--- src/rtl/alu_pkg.sv ---
// Shared opcodes, FSM states and requester id type for the round-robin ALU arbiter.
// Optional divide-by-zero flag port is enabled with ALU_RR_ARBITER_DIVZERO_FLAG_EN.
package alu_pkg;

    localparam logic [2:0] ALU_ADD = 3'b000;
    localparam logic [2:0] ALU_SUB = 3'b001;
    localparam logic [2:0] ALU_MUL = 3'b010;
    localparam logic [2:0] ALU_DIV = 3'b011;
    localparam logic [2:0] ALU_XOR = 3'b100;
    localparam logic [2:0] ALU_MOD = 3'b101;
    localparam logic [2:0] ALU_SHL = 3'b110;
    localparam logic [2:0] ALU_SHR = 3'b111;

    typedef enum logic [1:0] {
        IDLE,
        EXEC,
        RESP
    } state_e;

    typedef logic req_id_t;

    function automatic logic is_div_zero(input logic [2:0] sel, input logic y_zero);
        return ((sel == ALU_DIV) || (sel == ALU_MOD)) && y_zero;
    endfunction

endpackage

--- src/rtl/alu_core.sv ---
// Combinational N-bit ALU with a 2N-bit result; division and modulo by zero
// return defined values (all-ones and zero-extended x) instead of X.
module alu_core
    import alu_pkg::*;
#(
    parameter int N = 4
) (
    input  logic [N-1:0]   x,
    input  logic [N-1:0]   y,
    input  logic [2:0]     sel,
    output logic [2*N-1:0] result
);

    logic [2*N-1:0] xe;
    logic [2*N-1:0] ye;
    logic           y_zero;

    assign xe     = {{N{1'b0}}, x};
    assign ye     = {{N{1'b0}}, y};
    assign y_zero = (y == '0);

    always_comb begin
        result = '0;
        case (sel)
            ALU_ADD: result = xe + ye;
            ALU_SUB: result = xe - ye;
            ALU_MUL: result = xe * ye;
            ALU_DIV: result = y_zero ? '1 : xe / ye;
            ALU_XOR: result = xe ^ ye;
            ALU_MOD: result = y_zero ? xe : xe % ye;
            ALU_SHL: result = xe << 1;
            ALU_SHR: result = xe >> 1;
            default: result = '0;
        endcase
    end

endmodule

--- src/rtl/alu_rr_arbiter.sv ---
// Two-requester round-robin front end for one shared ALU: IDLE grants, EXEC computes,
// RESP holds the tagged result until consumed. ALU_RR_ARBITER_DIVZERO_FLAG_EN adds rsp_err.
module alu_rr_arbiter
    import alu_pkg::*;
#(
    parameter int N = 4
) (
    input  logic           clk,
    input  logic           rst_n,
    input  logic           req0_valid,
    output logic           req0_ready,
    input  logic [N-1:0]   req0_x,
    input  logic [N-1:0]   req0_y,
    input  logic [2:0]     req0_sel,
    input  logic           req1_valid,
    output logic           req1_ready,
    input  logic [N-1:0]   req1_x,
    input  logic [N-1:0]   req1_y,
    input  logic [2:0]     req1_sel,
    output logic           rsp_valid,
    input  logic           rsp_ready,
    output logic           rsp_id,
    output logic [2*N-1:0] rsp_data
`ifdef ALU_RR_ARBITER_DIVZERO_FLAG_EN
    ,
    output logic           rsp_err
`endif
);

    state_e         state_q,    state_d;
    logic [N-1:0]   op_x_q,     op_x_d;
    logic [N-1:0]   op_y_q,     op_y_d;
    logic [2:0]     op_sel_q,   op_sel_d;
    req_id_t        op_id_q,    op_id_d;
    req_id_t        last_q,     last_d;
    logic           rsp_valid_q, rsp_valid_d;
    req_id_t        rsp_id_q,   rsp_id_d;
    logic [2*N-1:0] rsp_data_q, rsp_data_d;
`ifdef ALU_RR_ARBITER_DIVZERO_FLAG_EN
    logic           rsp_err_q,  rsp_err_d;
`endif

    logic           grant_valid;
    req_id_t        grant_id;
    logic [2*N-1:0] alu_result;

    alu_core #(.N(N)) u_alu_core (
        .x      (op_x_q),
        .y      (op_y_q),
        .sel    (op_sel_q),
        .result (alu_result)
    );

    always_comb begin
        // NOTE: every output of this block gets a default first, so no path can infer a latch.
        state_d     = state_q;
        op_x_d      = op_x_q;
        op_y_d      = op_y_q;
        op_sel_d    = op_sel_q;
        op_id_d     = op_id_q;
        last_d      = last_q;
        rsp_valid_d = rsp_valid_q;
        rsp_id_d    = rsp_id_q;
        rsp_data_d  = rsp_data_q;
`ifdef ALU_RR_ARBITER_DIVZERO_FLAG_EN
        rsp_err_d   = rsp_err_q;
`endif
        req0_ready  = 1'b0;
        req1_ready  = 1'b0;

        // On a tie the requester that did not win last time gets the ALU.
        grant_valid = req0_valid | req1_valid;
        grant_id    = (req0_valid && req1_valid) ? !last_q : !req0_valid;

        case (state_q)
            IDLE: begin
                if (grant_valid) begin
                    // NOTE: ready is masked during reset so nothing looks accepted while the flops are being cleared.
                    req0_ready = rst_n && (grant_id == 1'b0);
                    req1_ready = rst_n && (grant_id == 1'b1);
                    op_x_d     = grant_id ? req1_x   : req0_x;
                    op_y_d     = grant_id ? req1_y   : req0_y;
                    op_sel_d   = grant_id ? req1_sel : req0_sel;
                    op_id_d    = grant_id;
                    state_d    = EXEC;
                end
            end
            EXEC: begin
                rsp_data_d  = alu_result;
                rsp_id_d    = op_id_q;
                rsp_valid_d = 1'b1;
`ifdef ALU_RR_ARBITER_DIVZERO_FLAG_EN
                rsp_err_d   = is_div_zero(op_sel_q, op_y_q == '0);
`endif
                state_d     = RESP;
            end
            RESP: begin
                if (rsp_ready) begin
                    rsp_valid_d = 1'b0;
                    last_d      = rsp_id_q;
`ifdef ALU_RR_ARBITER_DIVZERO_FLAG_EN
                    rsp_err_d   = 1'b0;
`endif
                    state_d     = IDLE;
                end
            end
            default: state_d = IDLE;
        endcase
    end

    // NOTE: state updates use non-blocking assignments so all flops sample the same pre-edge values.
    always_ff @(posedge clk) begin
        if (!rst_n) begin
            state_q     <= IDLE;
            op_x_q      <= '0;
            op_y_q      <= '0;
            op_sel_q    <= '0;
            op_id_q     <= 1'b0;
            last_q      <= 1'b1;
            rsp_valid_q <= 1'b0;
            rsp_id_q    <= 1'b0;
            rsp_data_q  <= '0;
`ifdef ALU_RR_ARBITER_DIVZERO_FLAG_EN
            rsp_err_q   <= 1'b0;
`endif
        end else begin
            state_q     <= state_d;
            op_x_q      <= op_x_d;
            op_y_q      <= op_y_d;
            op_sel_q    <= op_sel_d;
            op_id_q     <= op_id_d;
            last_q      <= last_d;
            rsp_valid_q <= rsp_valid_d;
            rsp_id_q    <= rsp_id_d;
            rsp_data_q  <= rsp_data_d;
`ifdef ALU_RR_ARBITER_DIVZERO_FLAG_EN
            rsp_err_q   <= rsp_err_d;
`endif
        end
    end

    assign rsp_valid = rsp_valid_q;
    assign rsp_id    = rsp_id_q;
    assign rsp_data  = rsp_data_q;
`ifdef ALU_RR_ARBITER_DIVZERO_FLAG_EN
    assign rsp_err   = rsp_err_q;
`endif

endmodule

--- config.mk ---
export PLATFORM = ihp-sg13g2
export DESIGN_NAME = alu_rr_arbiter
export DESIGN_NICKNAME = d
export VERILOG_FILES = /design/src/rtl/alu_pkg.sv /design/src/rtl/alu_core.sv /design/src/rtl/alu_rr_arbiter.sv
export SDC_FILE = /design/constraint.sdc
export NUM_CORES = 1
export LEC_CHECK = 0
export ABC_CLOCK_PERIOD_IN_PS = 2000
export BUFFER_PORTS_ARGS = -buffer_cell sg13g2_buf_2
export CAP_MARGIN = 20
export CORE_ASPECT_RATIO = 0.6
export CORE_UTILIZATION = 55
export CTS_BUF_LIST = sg13g2_buf_8
export CTS_CLUSTER_DIAMETER = 150
export DETAILED_ROUTE_END_ITERATION = 10
export GPL_TIMING_DRIVEN = 0
export PLACE_DENSITY = 0.76
export SLEW_MARGIN = 20
export SYNTH_ARGS = -nofsm -noshare
export SYNTH_HDL_FRONTEND = slang
export SYNTH_SLANG_ARGS = --single-unit
--- constraint.sdc ---
create_clock -name clk -period 2 [get_ports clk]
set_input_delay 0.2 -clock clk [delete_from_list [all_inputs] [get_ports clk]]
set_output_delay 0.2 -clock clk [all_outputs]
set_load 0.01 [all_outputs]
# Word level (Yosys, flattened, before mapping)
# Index checks and enable logic that the tools add are counted.
[totals]
register_bits = 25
latch_bits = 0
mem_bits_rw = 0
mem_bits_ro = 0
inputBits = 27
word_cells = 57
memories = 0
[classes]
add_sub_neg = 2
n_mul = 1
div = 2
n_lt_le_gt_ge = 0
eq_ne = 11
n_shift = 0
muxes = 16
bitwise = 3
n_reduce_logical = 13
[op_table]
columns = ["cell", "count"]
rows = [
  ["8-bit one-hot mux with 8 select lines", 1],
  ["8-bit two-way mux", 2],
  ["3-bit equality test (second input constant)", 4],
  ["4-bit by 4-bit divider with 8-bit output", 1],
  ["4-bit by 4-bit remainder unit with 8-bit output", 1],
  ["4-bit by 4-bit multiplier with 8-bit output", 1],
  ["4-bit two-way mux", 2],
  ["2-bit AND reduction", 4],
  ["3-bit by 2-bit equality test with 1-bit output (second input constant)", 2],
  ["1-bit two-way mux", 6],
  ["2-bit one-hot mux with 3 select lines", 1],
  ["4-bit by 4-bit adder with 5-bit output", 1],
  ["4-bit by 4-bit subtractor with 5-bit output", 1],
  ["4-bit zero test", 1],
  ["2-bit two-way mux", 2],
  ["2-bit != test (second input constant)", 2],
  ["4-bit bitwise XOR", 1],
  ["3-bit by 1-bit equality test with 1-bit output (second input constant)", 1],
  ["1-bit logical AND", 3],
  ["3-bit zero test", 1],
  ["3-bit two-way mux", 1],
  ["2-bit by 1-bit equality test with 1-bit output (second input constant)", 1],
  ["2-bit equality test (second input constant)", 1],
  ["1-bit zero test", 2],
  ["5 further kinds", 5],
]

# Depth between registers and ports, before layout
# Gate-level depths: netlist of run 1.
[logic_depth]
ltp_word = 6
mapped_depth = 11

# Hierarchy
# From an unflattened synthesis of run 1, not the netlist that was laid out.
[unflattened]
hier_cells = 394
hier_area_um2 = 4982.1
[modules_own_cells]
columns = ["module", "n_inst", "cells_each", "area_per_inst_um2", "seq_area_each_um2"]
rows = [
  ["alu_core", 1, 281, 2801.2, 0.0],
  ["alu_rr_arbiter", 1, 113, 2180.9, 1224.7],
]

# Least setup slack after synthesis of run 1
# No wires, ideal clock.
[synth_path]
path_type = "register -> register"
startpoint = "register op_y_q[1]"
endpoint = "register rsp_data_q[1] (netlist: rsp_data[1])"
setup_time_ps = 119
t_arrival_ps = 1467
required_time_ps = 1881
setup_slack_ps = 414
stages_incl_launch_ff = 11
n_path_buf = 1
cell_sequence = "dfrbpq_1 buf_16 nand2b_2 a22oi_1 nand3_1 a221oi_1 o21ai_1 a21o_2 mux2_1 or4_1 nand3_1"
[synth_via]
elab_chain_cells = 3
word_cells_on_any_way = 10
classes_between = "2 x add/sub; 1 x mul; 2 x div; 3 x mux; 1 x bitwise; 1 x reduce/logical"
[synth_rtl]
columns = ["item", "line_no", "source"]
rows = [
  ["start: declaration", "alu_rr_arbiter.sv:32", "logic [N-1:0] op_y_q, op_y_d;"],
  ["start signal: assignment", "alu_rr_arbiter.sv:129", "op_y_q <= op_y_d;"],
  ["4-bit by 4-bit remainder unit with 8-bit output, or another cell as far along", "alu_core.sv:30", "ALU_MOD: result = y_zero ? xe : xe % ye;"],
  ["8-bit two-way mux (on tied branches)", "alu_core.sv:30, alu_core.sv:28", ""],
  ["8-bit one-hot mux with 8 select lines *", "alu_core.sv:24", "case (sel)"],
  ["end signal: assignment", "alu_rr_arbiter.sv:135", "rsp_data_q <= rsp_data_d;"],
  ["end: declaration", "alu_rr_arbiter.sv:38", "logic [2*N-1:0] rsp_data_q, rsp_data_d;"],
]
# Mark *: on every way between the ends. The rest lies on a longest branch, timed or not.
# A chain may end at the register's enable or synchronous reset.

# Worst setup path in the final report of run 1
[layout_path]
startpoint = "register op_x_q[2]"
endpoint = "register rsp_data_q[5] (netlist: rsp_data[5])"
[layout_via]
elab_chain_cells = 3
word_cells_on_any_way = 7
classes_between = "1 x add/sub; 1 x mul; 2 x div; 3 x mux"
[layout_rtl]
columns = ["item", "line_no", "source"]
rows = [
  ["start: declaration", "alu_rr_arbiter.sv:31", "logic [N-1:0] op_x_q, op_x_d;"],
  ["start signal: assignment", "alu_rr_arbiter.sv:128", "op_x_q <= op_x_d;"],
  ["4-bit by 4-bit remainder unit with 8-bit output or 4-bit by 4-bit divider with 8-bit output (tied branches)", "alu_core.sv:30, alu_core.sv:28", ""],
  ["8-bit two-way mux (on tied branches)", "alu_core.sv:30, alu_core.sv:28", ""],
  ["8-bit one-hot mux with 8 select lines *", "alu_core.sv:24", ""],
]
# Marked as above.

==> out/summary.txt, run 1 <==
status: finished, final reports clean
post-synth cell types: 36
routability cong.: 0.525
Worst Max-Slew Pin Slew: 0.537 ns
Static Leak: 198 nW
Worst EP arrival: 1.97 ns
flops & latches, synth: 25
CTS tree: built
CTS root buffer: buf_8
final setup fails: 0
commonest non-fill, non-tap cell in the layout: nor2_1
Logic pwr share: 35.3%
WP data required: 2.03 ns
Starting Density: 57.5%
final hold violation count: 0
WL final: 13200 µm
overall routing resource usage: 10.3%
die width: 159 µm
Clock transition at path regs: 0.03 ns
switching power: 0.000490 W
total core area: 0.00889 mm²
Reg power frac: 44.9%
Fillers: 492
most frequent cells in the layout: 56 x nor2_1, 53 x buf_2, 50 x o21ai_1
final core occ: 70.2%
period utilisation layout: 97.1%
worst hold path type: input port to register
largest net degree at the start of global routing: 9
n_diodes: 0
I/O Buffers: 38
# IOs: 39
n_taps: 0
initial antenna violation count: 0
Max Cap Viol: 0
die span in y: 110 µm
share of cells above drive strength 1: 19.7%
FP Rows: 19
PD cells: 268 mW/mm²
initial DRC count: 406
unrepaired setup endpoints after global routing: yes
Slew headroom: 78.6%
Power, Total: 0.00167 W
hpwl dp: 10400 µm
Routed wire per std cell: 25.2 µm
Clk network pwr share: 19.8%
total grt overflow: 0
Mapped Cells: 408
clk sink count: 25
Int Power: 0.00118 W
first-pass GRT wire length: 20800 µm
number of global-route vias before repair: 3258
DRC: 0
drt pass-1 iters: 5
Slew Limit Fails: 0
maximum vdd drop: 0.00479 V
Clock Tree Buf Depth: 2
TritonCTS buffer count: 5
Final Skew: 0.00485 ns
die area: 0.0175 mm²
H-tree Lvls: 2
Max Clock Freq: 515 MHz
crit path launch type: register
Crit. End Element: register
max-fanout violation count: 0
CP Max Fanout: 8
syn_area_per_cell: 12.5 µm²
antenna-violating nets left: 0
sw frac: 29.4%
fin worst setup slack: 0.0584 ns
Setup TNS: 0 ns
worst skew pair latency: 0.15 ns
Syn-to-layout area delta: 22.0%
register area share after synthesis: 24.0%
vias: 3338
post-synthesis cell area: 0.00511 mm²
worst slack at placement: -0.330 ns
vias per cell: 6.37
NumNets Final: 550
Syn. warnings: 1
kind of critical path: register to register
# hold bufs at CTS: 0
min cycle time layout: 1.94 ns
## metrics by stage
stage | cell area, µm² | hold WS [ns] | std cells
finish | 6240 | 0.296 | 524
CTS | 6040 | 0.287 | 511
global placement | 5630 | 0.287 | 470
global route | 6240 | 0.307 | 524
detailed placement | 5840 | 0.299 | 498
floorplan | 5290 | 0.271 | 432
## final timing paths
kind	startpoint	endpoint	slack [ns]	cells after the start
worst max-delay path	op_x_q[2]	rsp_data[5]	0.06	14
worst min-delay path	rst_n	rsp_data[5]	0.30	3
worst max register to register	op_x_q[2]	rsp_data[5]	0.06	14
worst min register to register	op_id_q	rsp_id	0.31	2
## area by class of cell
| type | count | area, µm² | area share (%) |
|---|---|---|---|
| Buffer | 36 | 524 | 8.40 |
| Clock buffer | 5 | 118 | 1.89 |
| Clock inverter | 3 | 16.3 | 0.262 |
| Inverter | 17 | 109 | 1.74 |
| Multi-Input combinational cell | 329 | 3300 | 52.9 |
| Sequential cell | 25 | 1230 | 19.7 |
| Tie cell | 25 | 181 | 2.91 |
| Timing Repair Buffer | 84 | 764 | 12.2 |
## synth_stat cells
cell / number / area [µm²]
a21o_1: 6 / 76.2
a21o_2: 1 / 14.5
a21oi_1: 35 / 318
a221oi_1: 12 / 174
a22oi_1: 9 / 97.6
and2_1: 9 / 81.6
and3_1: 1 / 12.7
and4_1: 1 / 14.5
buf_1: 19 / 138
buf_16: 2 / 90.7
buf_2: 1 / 9.07
buf_4: 5 / 72.6
buf_8: 9 / 212
dfrbpq_1: 25 / 1220
inv_1: 12 / 65.3
inv_2: 3 / 21.8
inv_4: 2 / 21.8
mux2_1: 17 / 308
nand2_1: 37 / 269
nand2b_1: 10 / 90.7
nand2b_2: 1 / 14.5
nand3_1: 12 / 109
nand3b_1: 6 / 76.2
nand4_1: 5 / 54.4
nor2_1: 59 / 428
nor2b_1: 7 / 63.5
nor2b_2: 2 / 25.4
nor3_1: 14 / 127
nor4_1: 6 / 65.3
o21ai_1: 50 / 454
or2_1: 7 / 63.5
or2_2: 2 / 21.8
or4_1: 1 / 14.5
tiehi: 1 / 7.26
xnor2_1: 16 / 232
xor2_1: 3 / 43.5
## registers in the layout, indices dropped and copies added (netlist names)
signal and cells:
op_id_q 1, rsp_valid 1, rsp_data 8, op_sel_q 3, op_x_q 4, rsp_id 1, op_y_q 4, state_q 2
last_q 1
## critical path, stage by stage (launching register included)
cell and delay [ns]:
dfrbpq_1 0.21, buf_16 0.09, buf_8 0.07, buf_2 0.12
and2_1 0.15, o21ai_1 0.08, a221oi_1 0.21, xnor2_1 0.19
a221oi_1 0.11, buf_2 0.11, buf_1 0.07, o21ai_1 0.09
nand3_1 0.11, mux2_1 0.15, o21ai_1 0.04
## metal layers
layer	vias up	GRT usage [%]	wire length, µm
Metal5	-	0.140	163
Metal4	25	0.419	925
Metal3	218	18.6	6530
Metal2	1462	22.4	5610
Metal1	1633	-	-
## repair_timing
item                                    in CTS  in global routing
endpoints found under the setup margin       7                  7
pin swaps                                    3                 15
setup buffers                                5                 13
resized for setup                           10                 25
## power groups by stage
stage                     clock network, W  logic, W  registers, W
after CTS                         0.000336  0.000549      0.000748
after global placement                   0  0.000504      0.000753
after floorplan                          0  0.000377      0.000755
after detailed placement                 0  0.000537      0.000754
after global routing              0.000359  0.000636      0.000752
final                             0.000331  0.000590      0.000749
## cells by family after synthesis
family	Yosys count	synth area share (%)
AND/OR/NAND/NOR	180	30.0
AO/OA/AOI/OAI	113	22.2
buffers and inverters	53	12.4
flip-flops	25	24.0
XOR/XNOR	19	5.39
multiplexers	17	6.03
other	1	0.142
No activity file was read; power rests on OpenSTA's default activity.
==> inputs of run 2 (changes only) <==
REMOVE_ABC_BUFFERS = 1   (was default)
==> out/summary.txt, run 2 (synthesized netlist as in run 1, its figures left out) <==
CP max stage delay: 0.22 ns (was 0.21 ns)
Slew Limit Fails: 0 (unchanged)
initial antenna violation count: 0 (unchanged)
worst skew pair latency: 0.15 ns (about the same)
hpwl dp: 9540 µm (was 10400 µm)
Buf/Inv on CP: 2 (was 5)
Syn-to-layout area delta: 12.5% (was 22.0%)
Clock transition at path regs: 0.03 ns (about the same)
status: finished, final reports clean (unchanged)
PD cells: 276 mW/mm² (was 268 mW/mm²)
worst slack at placement: -0.254 ns (was -0.330 ns)
clk sink count: 25 (unchanged)
largest net degree at the start of global routing: 9 (unchanged)
min cycle time layout: 1.95 ns (was 1.94 ns)
final cell count without fillers: 499 (was 524)
max-fanout violation count: 0 (unchanged)
most frequent cells in the layout: 57 x nor2_1, 50 x o21ai_1, 49 x buf_2 (was 56 x nor2_1, 53 x buf_2, 50 x o21ai_1)
CP delay by family, top: compound AO/OA/AOI/OAI gates (unchanged)
initial DRC count: 361 (was 406)
Static Leak: 220 nW (was 198 nW)
Worst EP arrival: 1.98 ns (was 1.97 ns)
kind of critical path: register to register (unchanged)
drt pass-1 iters: 5 (unchanged)
Max Cap Viol: 0 (unchanged)
TritonCTS buffer count: 5 (unchanged)
CP Cell Sequence: buf_4 -> buf_2 -> nand2b_1 -> and2_1 -> a22oi_1 -> a21o_2 -> a221oi_1 -> a21o_2 -> mux2_1 -> or4_1 -> nand3_1 (was buf_16 -> buf_8 -> buf_2 -> and2_1 -> o21ai_1 -> a221oi_1 -> xnor2_1 -> a221oi_1 -> buf_2 -> buf_1 -> o21ai_1 -> nand3_1 -> mux2_1 -> o21ai_1)
overall routing resource usage: 9.30% (was 10.3%)
final setup fails: 0 (unchanged)
die area: 0.0175 mm² (unchanged)
Starting Density: 57.5% (unchanged)
WP data required: 2.03 ns (about the same)
max FFs per register: 8 (unchanged)
number of global-route vias before repair: 3161 (was 3258)
Final Skew: 0.00412 ns (was 0.00485 ns)
vias: 3158 (was 3338)
maximum vdd drop: 0.00521 V (was 0.00479 V)
Max Clock Freq: 512 MHz (was 515 MHz)
Worst Max-Slew Pin Slew: 0.337 ns (was 0.537 ns)
dpl cells: 487 (was 498)
Routed wire per std cell: 24.4 µm (was 25.2 µm)
final hold violation count: 0 (unchanged)
Slew headroom: 86.6% (was 78.6%)
# IOs: 39 (unchanged)
n_taps: 0 (unchanged)
WL final: 12200 µm (was 13200 µm)
WHS: 0.291 ns (was 0.296 ns)
Slowest cell on crit path: dfrbpq_2 (was dfrbpq_1)
NumNets Final: 525 (was 550)
die width: 159 µm (unchanged)
total core area: 0.00889 mm² (unchanged)
antenna-violating nets left: 0 (unchanged)
vias per cell: 6.33 (was 6.37)
CP Max Fanout: 8 (unchanged)
commonest non-fill, non-tap cell in the layout: nor2_1 (unchanged)
FP Rows: 19 (unchanged)
I/O Buffers: 38 (unchanged)
CP dominant cell by count: a21o_2 (was o21ai_1)
CTS tree: built (unchanged)
share of cells above drive strength 1: 16.2% (was 19.7%)
Clock Tree Buf Depth: 2 (unchanged)
DRC: 0 (unchanged)
total grt overflow: 0 (unchanged)
first-pass GRT wire length: 19100 µm (was 20800 µm)
CTS root buffer: buf_8 (unchanged)
crit path launch type: register (unchanged)
Crit. End Element: register (unchanged)
worst hold path type: input port to register (unchanged)
fin worst setup slack: 0.0465 ns (was 0.0584 ns)
n_diodes: 0 (unchanged)
Power, Total: 0.00159 W (was 0.00167 W)
H-tree Lvls: 2 (unchanged)
routability cong.: 0.503 (was 0.525)
period utilisation layout: 97.7% (was 97.1%)
die span in y: 110 µm (unchanged)
run 2: cell count changes in the layout (fill, tap and decap cells not counted), moves of 2 or more:
| cell | before | now |
|---|---|---|
| buf_8 | 16 | 6 |
| buf_4 | 9 | 4 |
| buf_1 | 45 | 41 |
| buf_2 | 53 | 49 |
| buf_16 | 2 | 0 |
| inv_1 | 15 | 13 |
| inv_2 | 3 | 5 |
run 2: per-layer routing:
metal	routed length [µm]	vias up	global-route usage, %
Metal5	82	-	0
Metal4	672	9	0.340
Metal3	6040	171	16.7
Metal2	5370	1396	20.6
Metal1	-	1582	-
run 2: power by group:
group / total, W / switching (W) / internal (W)
Sequential: 0.000751 / 0.0000183 / 0.000733
Combinational: 0.000511 / 0.000308 / 0.000203
Clock: 0.000326 / 0.000137 / 0.000189
run 2: tightest hold or removal path, stage by stage:
cell	delay, ns
buf_2	0.07
nor3_1	0.04
o21ai_1	0.08
inv_1	0.03
run 2: through the flow:
stage	TNS (ns)	instance area, µm²	utilization (%)
finish	0	5750	64.7
global route	-0.0351	5750	64.7
CTS	0	5670	63.7
detailed placement	-1.10	5490	61.8
global placement	-0.496	5110	57.4
floorplan	0	4760	-
run 2: final timing paths:
| path | start | end | slack [ns] | cells past startpoint |
|---|---|---|---|---|
| max | op_x_q[3] | rsp_data[1] | 0.05 | 11 |
| min | rsp_ready | state_q[1] | 0.29 | 4 |
| max reg2reg | op_x_q[3] | rsp_data[1] | 0.05 | 11 |
| min reg2reg | op_id_q | rsp_id | 0.30 | 2 |
run 2: cell type report:
| type | instances | area [µm²] |
|---|---|---|
| flip-flops and latches | 25 | 1230 |
| fillers | 494 | 3140 |
| multi-input cells | 329 | 3270 |
| clock buffers | 5 | 118 |
| repair buffers | 95 | 824 |
| inverters | 17 | 112 |
| tie cells | 25 | 181 |
| clock inverters | 3 | 16.3 |
run 2: repair_timing:
action,4_1_cts,5_1_grt
setup buffers,3,3
pin swaps,3,4
cloned,0,0
endpoints found under the setup margin,6,7
hold buffers,0,0
gates resized for setup,8,23
